--- src/rtl/piso_serializer.sv ---
// piso_serializer -- parallel-in / serial-out transmitter.
//
// Loads a WIDTH-bit word when ld is seen in IDLE and shifts it out LSB first,
// one bit per falling edge of c. Frame: IDLE -> SHIFT (NBITS cycles, sv=1)
// -> DONE (one cycle, done=1) -> IDLE (at least one cycle, rdy=1).
//
// Optional feature macro: PISO_PARITY_EN
//   defined   : an even-parity bit (XOR of the data bits) follows the data as
//               frame bit WIDTH, so NBITS = WIDTH+1.
//   undefined : NBITS = WIDTH; DONE follows data bit WIDTH-1 directly.
//
// Ports
//   c    in   clock; all state changes on the falling edge
//   r    in   asynchronous active-high reset
//   d    in   parallel word, sampled only when a load is accepted
//   ld   in   load request, honoured only while rdy=1
//   rdy  out  high in IDLE
//   so   out  serial data, LSB first
//   sv   out  high while so carries a frame bit
//   done out  one-cycle pulse after the last frame bit
module piso_serializer #(
  parameter int WIDTH = 8
) (
  input  logic             c,
  input  logic             r,
  input  logic [WIDTH-1:0] d,
  input  logic             ld,
  output logic             rdy,
  output logic             so,
  output logic             sv,
  output logic             done
);

`ifdef PISO_PARITY_EN
  localparam int NBITS = WIDTH + 1;
`else
  localparam int NBITS = WIDTH;
`endif
  localparam int CW = $clog2(WIDTH + 2);
  localparam logic [CW-1:0] LAST = CW'(NBITS - 1);

  localparam logic [1:0] S_IDLE  = 2'd0;
  localparam logic [1:0] S_SHIFT = 2'd1;
  localparam logic [1:0] S_DONE  = 2'd2;

  logic [1:0]       state;
  logic [NBITS-1:0] sreg;
  logic [CW-1:0]    cnt;
  logic [NBITS-1:0] ld_word;

  // Parity is folded into the shift register at load time, so it simply
  // falls out as the last bit with no extra output mux.
`ifdef PISO_PARITY_EN
  assign ld_word = {^d, d};
`else
  assign ld_word = d;
`endif

  always_ff @(negedge c or posedge r) begin
    if (r) begin
      state <= S_IDLE;
      sreg  <= '0;
      cnt   <= '0;
    end else begin
      case (state)
        S_IDLE: begin
          if (ld) begin
            sreg  <= ld_word;
            cnt   <= '0;
            state <= S_SHIFT;
          end
        end
        S_SHIFT: begin
          sreg <= sreg >> 1;
          if (cnt == LAST) begin
            state <= S_DONE;
          end else begin
            cnt <= cnt + 1'b1;
          end
        end
        S_DONE: begin
          cnt   <= '0;
          state <= S_IDLE;
        end
        default: state <= S_IDLE;
      endcase
    end
  end

  // Outputs are pure decodes of registered state: no path from ld or d.
  assign rdy  = (state == S_IDLE);
  assign sv   = (state == S_SHIFT);
  assign done = (state == S_DONE);
  assign so   = sv & sreg[0];

endmodule

--- config.mk ---
export PLATFORM = asap7
export DESIGN_NAME = piso_serializer
export DESIGN_NICKNAME = d
export VERILOG_FILES = /design/src/rtl/piso_serializer.sv
export SDC_FILE = /design/constraint.sdc
export NUM_CORES = 1
export LEC_CHECK = 0
export CELL_PAD_IN_SITES_DETAIL_PLACEMENT = 0
export CELL_PAD_IN_SITES_GLOBAL_PLACEMENT = 2
export CORE_AREA = 1 1 6.8 7
export CORNER = BC
export DETAILED_ROUTE_END_ITERATION = 6
export DIE_AREA = 0 0 7.8 8
export DONT_BUFFER_PORTS = 1
export GPL_TIMING_DRIVEN = 0
export PLACE_DENSITY = 0.81
export SYNTH_ARGS = -nofsm -noshare
export SYNTH_HDL_FRONTEND = slang
export SYNTH_SLANG_ARGS = --single-unit
export TNS_END_PERCENT = 20
--- constraint.sdc ---
# times in ps, capacitances in fF
create_clock -name c -period 170 [get_ports c]
set_clock_uncertainty 20 [all_clocks]
set_input_delay 25.5 -clock c [delete_from_list [all_inputs] [get_ports c]]
set_output_delay 25.5 -clock c [all_outputs]
set_load 5 [all_outputs]
==> impl_metrics.csv <==
group,metric,value,unit
pwr,clkPwrFrac,18.5,%
place,place_congestion,0.479,
grt,grt_pass1_wl,364,um
cts,cts_num_sinks,14,
sta,setup_tns,-490,ps
drt,m3_length,103,um
run,cap_violations,0,
run_status,violations,"negative setup slack",
pwr,ir_worst_vdd,0.0232,V
logic_synthesis,synth_ff_type,"DFFASRHQNx1",
grt,busiest_layer,"M2",
die,dieArea,62.4,um2
logic_synthesis,synthCells,82,
grt,grt.m4_usage,3.18,%
pwr,power.internal,521,uW
drt,postRouteWirelength,221,um
die,row_count,21,
cts,cts_hold_buf,0,
worst_setup_path,critPathKind,"reg -> out",
cts,clk_pin_slew,9,ps
worst_setup_path,critPathMaxFanout,5,
grt,grt_pass1_vias,866,
worst_setup_path,worstSetupStartpointType,"flip-flop",
sta,drv_slew,0,
cts,clock_latency,41,ps
worst_setup_path,crit_chain,"INVx2 -> AND2x4 -> BUFx12f",
sta,setup_viol,13,
layout,syn2layout_area_growth,30.8,%
die,dieHeight,8,um
pwr,power.share.switching,39.6,%
sta,setup_slack,-98.4,ps
pwr,seq_power_share,29.6,%
cts,cts_tree,"done",
layout,n_antenna_cell,0,
drt,firstDrtPassIters,2,
drt,m4_length,28,um
layout,drive_gt1_share,25.6,%
grt,grt_max_degree,15,
die,start_util,35.8,%
worst_setup_path,cp.required,125,ps
place,place_inst,137,
worst_setup_path,crit_path_end_kind,"primary output",
worst_setup_path,max_stage_delay,49,ps
layout,fin_cells,159,
logic_synthesis,yosys-top-cells-count,"DFFASRHQNx1 (14), INVx1 (13), OR3x1 (10)",
logic_synthesis,syn-cell-area,11.6,um2
logic_synthesis,yosysMostFrequentCell,"DFFASRHQNx1",
logic_synthesis,synthArstFlopShare,100,%
sta,hold_viol,0,
cts,ctsRootBufferMaster,"BUFx2",
logic_synthesis,yosysTopAreaCell,"DFFASRHQNx1",
logic_synthesis,yosys-top-cells-area,"DFFASRHQNx1 (46%), OA211x2 (8.0%), OR3x1 (7.5%), AOI21x1 (7.0%), INVx1 (4.9%)",
place,portBuffers,0,
sta,rsz0062_at_grt,"true",
layout,nFillCells,177,
drt,avgViaCountPerCell,5.62,
pwr,comb_power_share,51.9,%
grt,track_usage,4.52,%
die,pin_count,15,
grt,grt-ovfl-total,0,
drt,drt_iter0_drc,12,
drt,m2Wirelength,83,um
logic_synthesis,yosysWarnings,1,
drt,drt-wirelength-per-cell,1.39,um
sta,tightest_slew,86.3,ps
logic_synthesis,synth_top_area_share,45.6,%
place,pre_cts_slack,-66.4,ps
die,core_area,32.5,um2
drt,drc,0,
logic_synthesis,ys_seq_area_share,45.6,%
logic_synthesis,synth_cell_types,21,
pwr,p_leak,0.00752,uW
pwr,p_switching,341,uW
cts,clk_path_buf_depth,2,
layout,regArea,5.31,um2
worst_setup_path,cpMaxStageDelayCell,"DFFASRHQNx1",
logic_synthesis,synth.avg_cell_area,0.142,um2
worst_setup_path,worstPathArrival,223,ps
logic_synthesis,synth_seq_cells,14,
pwr,power_density,56600,nW/um2
layout,multi_input_area,5.18,um2
run_status,status,"finished with violations",
grt,m2_usage,9.71,%
drt,num_vias,893,
drt,drtAntennaViolNets,0,
cts,htree_levels,1,
sta,maxSlewHeadroom,73.0,%
grt,grt.m3_usage,8.03,%
cts,numCtsBuffers,3,
min_path,hold_class,"reg -> reg",
layout,fin_nets,129,
place,hpwl,158,um
die,fp.dieW,7.80,um
layout,fin_util,46.9,%
area by class of cell:
cell class | count | share of cell area [%]
sequential | 14 | 34.9
multi-input combinational | 48 | 34.0
tap | 42 | 8.05
buffer | 4 | 4.41
inverter | 14 | 4.31
clock inverter | 14 | 4.02
tie | 14 | 4.02
timing repair buffer | 5 | 3.35
clock buffer | 4 | 2.97
registers in the layout (all words and copies together) (netlist names):
| name | cells |
|---|---|
| cnt | 4 |
| sreg | 8 |
| state | 2 |
critical path: cells and delay by family, from the launching register on:
kind / cells / cell delay, ps
flops: 1 / 49
buf+inv: 2 / 27
simple gates: 1 / 17
per-layer routing:
metal / vias to the layer above / share of wire, %
M1: 337 / -
M2: 479 / 38
M3: 60 / 47
M4: 17 / 13
M5: 0 / 2.3
M6: 0 / 0
M7: - / 0
metrics by stage:
step                cell area [um2]  total power (uW)  hold slack (ps)
floorplan                      12.4               664             17.2
global placement               13.7               695             19.0
detailed placement             13.7               699             19.3
CTS                            15.0               853             19.5
global route                   15.2               899             20.1
finish                         15.2               862             19.6
layout by cell type, fill, tap and decap left out, drive strengths merged, types with 2 or more instances in the layout:
master      n
INV        28
DFFASRHQN  14
TIEHI      14
BUF        13
OR3        10
OA211       8
AOI21       7
AND2        4
OA21        3
NOR2        3
AND3        3
OAI21       2
AO32        2
OR4         2
AOI211      2
power by group through the flow:
stage                     combinational [uW]  sequential [uW]  clock (uW)
after floorplan                          385              253        26.3
after global placement                   411              258        26.3
after detailed placement                 414              259        26.3
after CTS                                437              255         161
after global routing                     466              259         173
final                                    447              255         159
cells by family after synthesis:
logic type,after synthesis,share of synthesized area [%]
AOI/OAI and AO/OA,25,25.4
and+or+nand+nor,23,18.0
buffers and inverters,19,10.5
DFF,14,45.6
other,1,0.376
final timing paths:
check | start | end | slack [ps] | depth (start not counted)
setup / recovery | state[0] | sv | -98 | 3
hold / removal | sreg[1] | sreg[1] | 20 | 1
setup reg to reg | state[0] | sreg[2] | -17 | 6
hold reg to reg | sreg[1] | sreg[1] | 20 | 1
max in group asynchronous | r | state[1] | 57 | 1
min in group asynchronous | r | sreg[4] | 56 | 1
repair_timing:
action,4_1_cts,5_1_grt
pin swaps,1,9
setup buffers,2,2
cloned,1,0
resized for setup,0,2
setup endpoints to repair,11,9
Power figures use the tool's default switching activity.
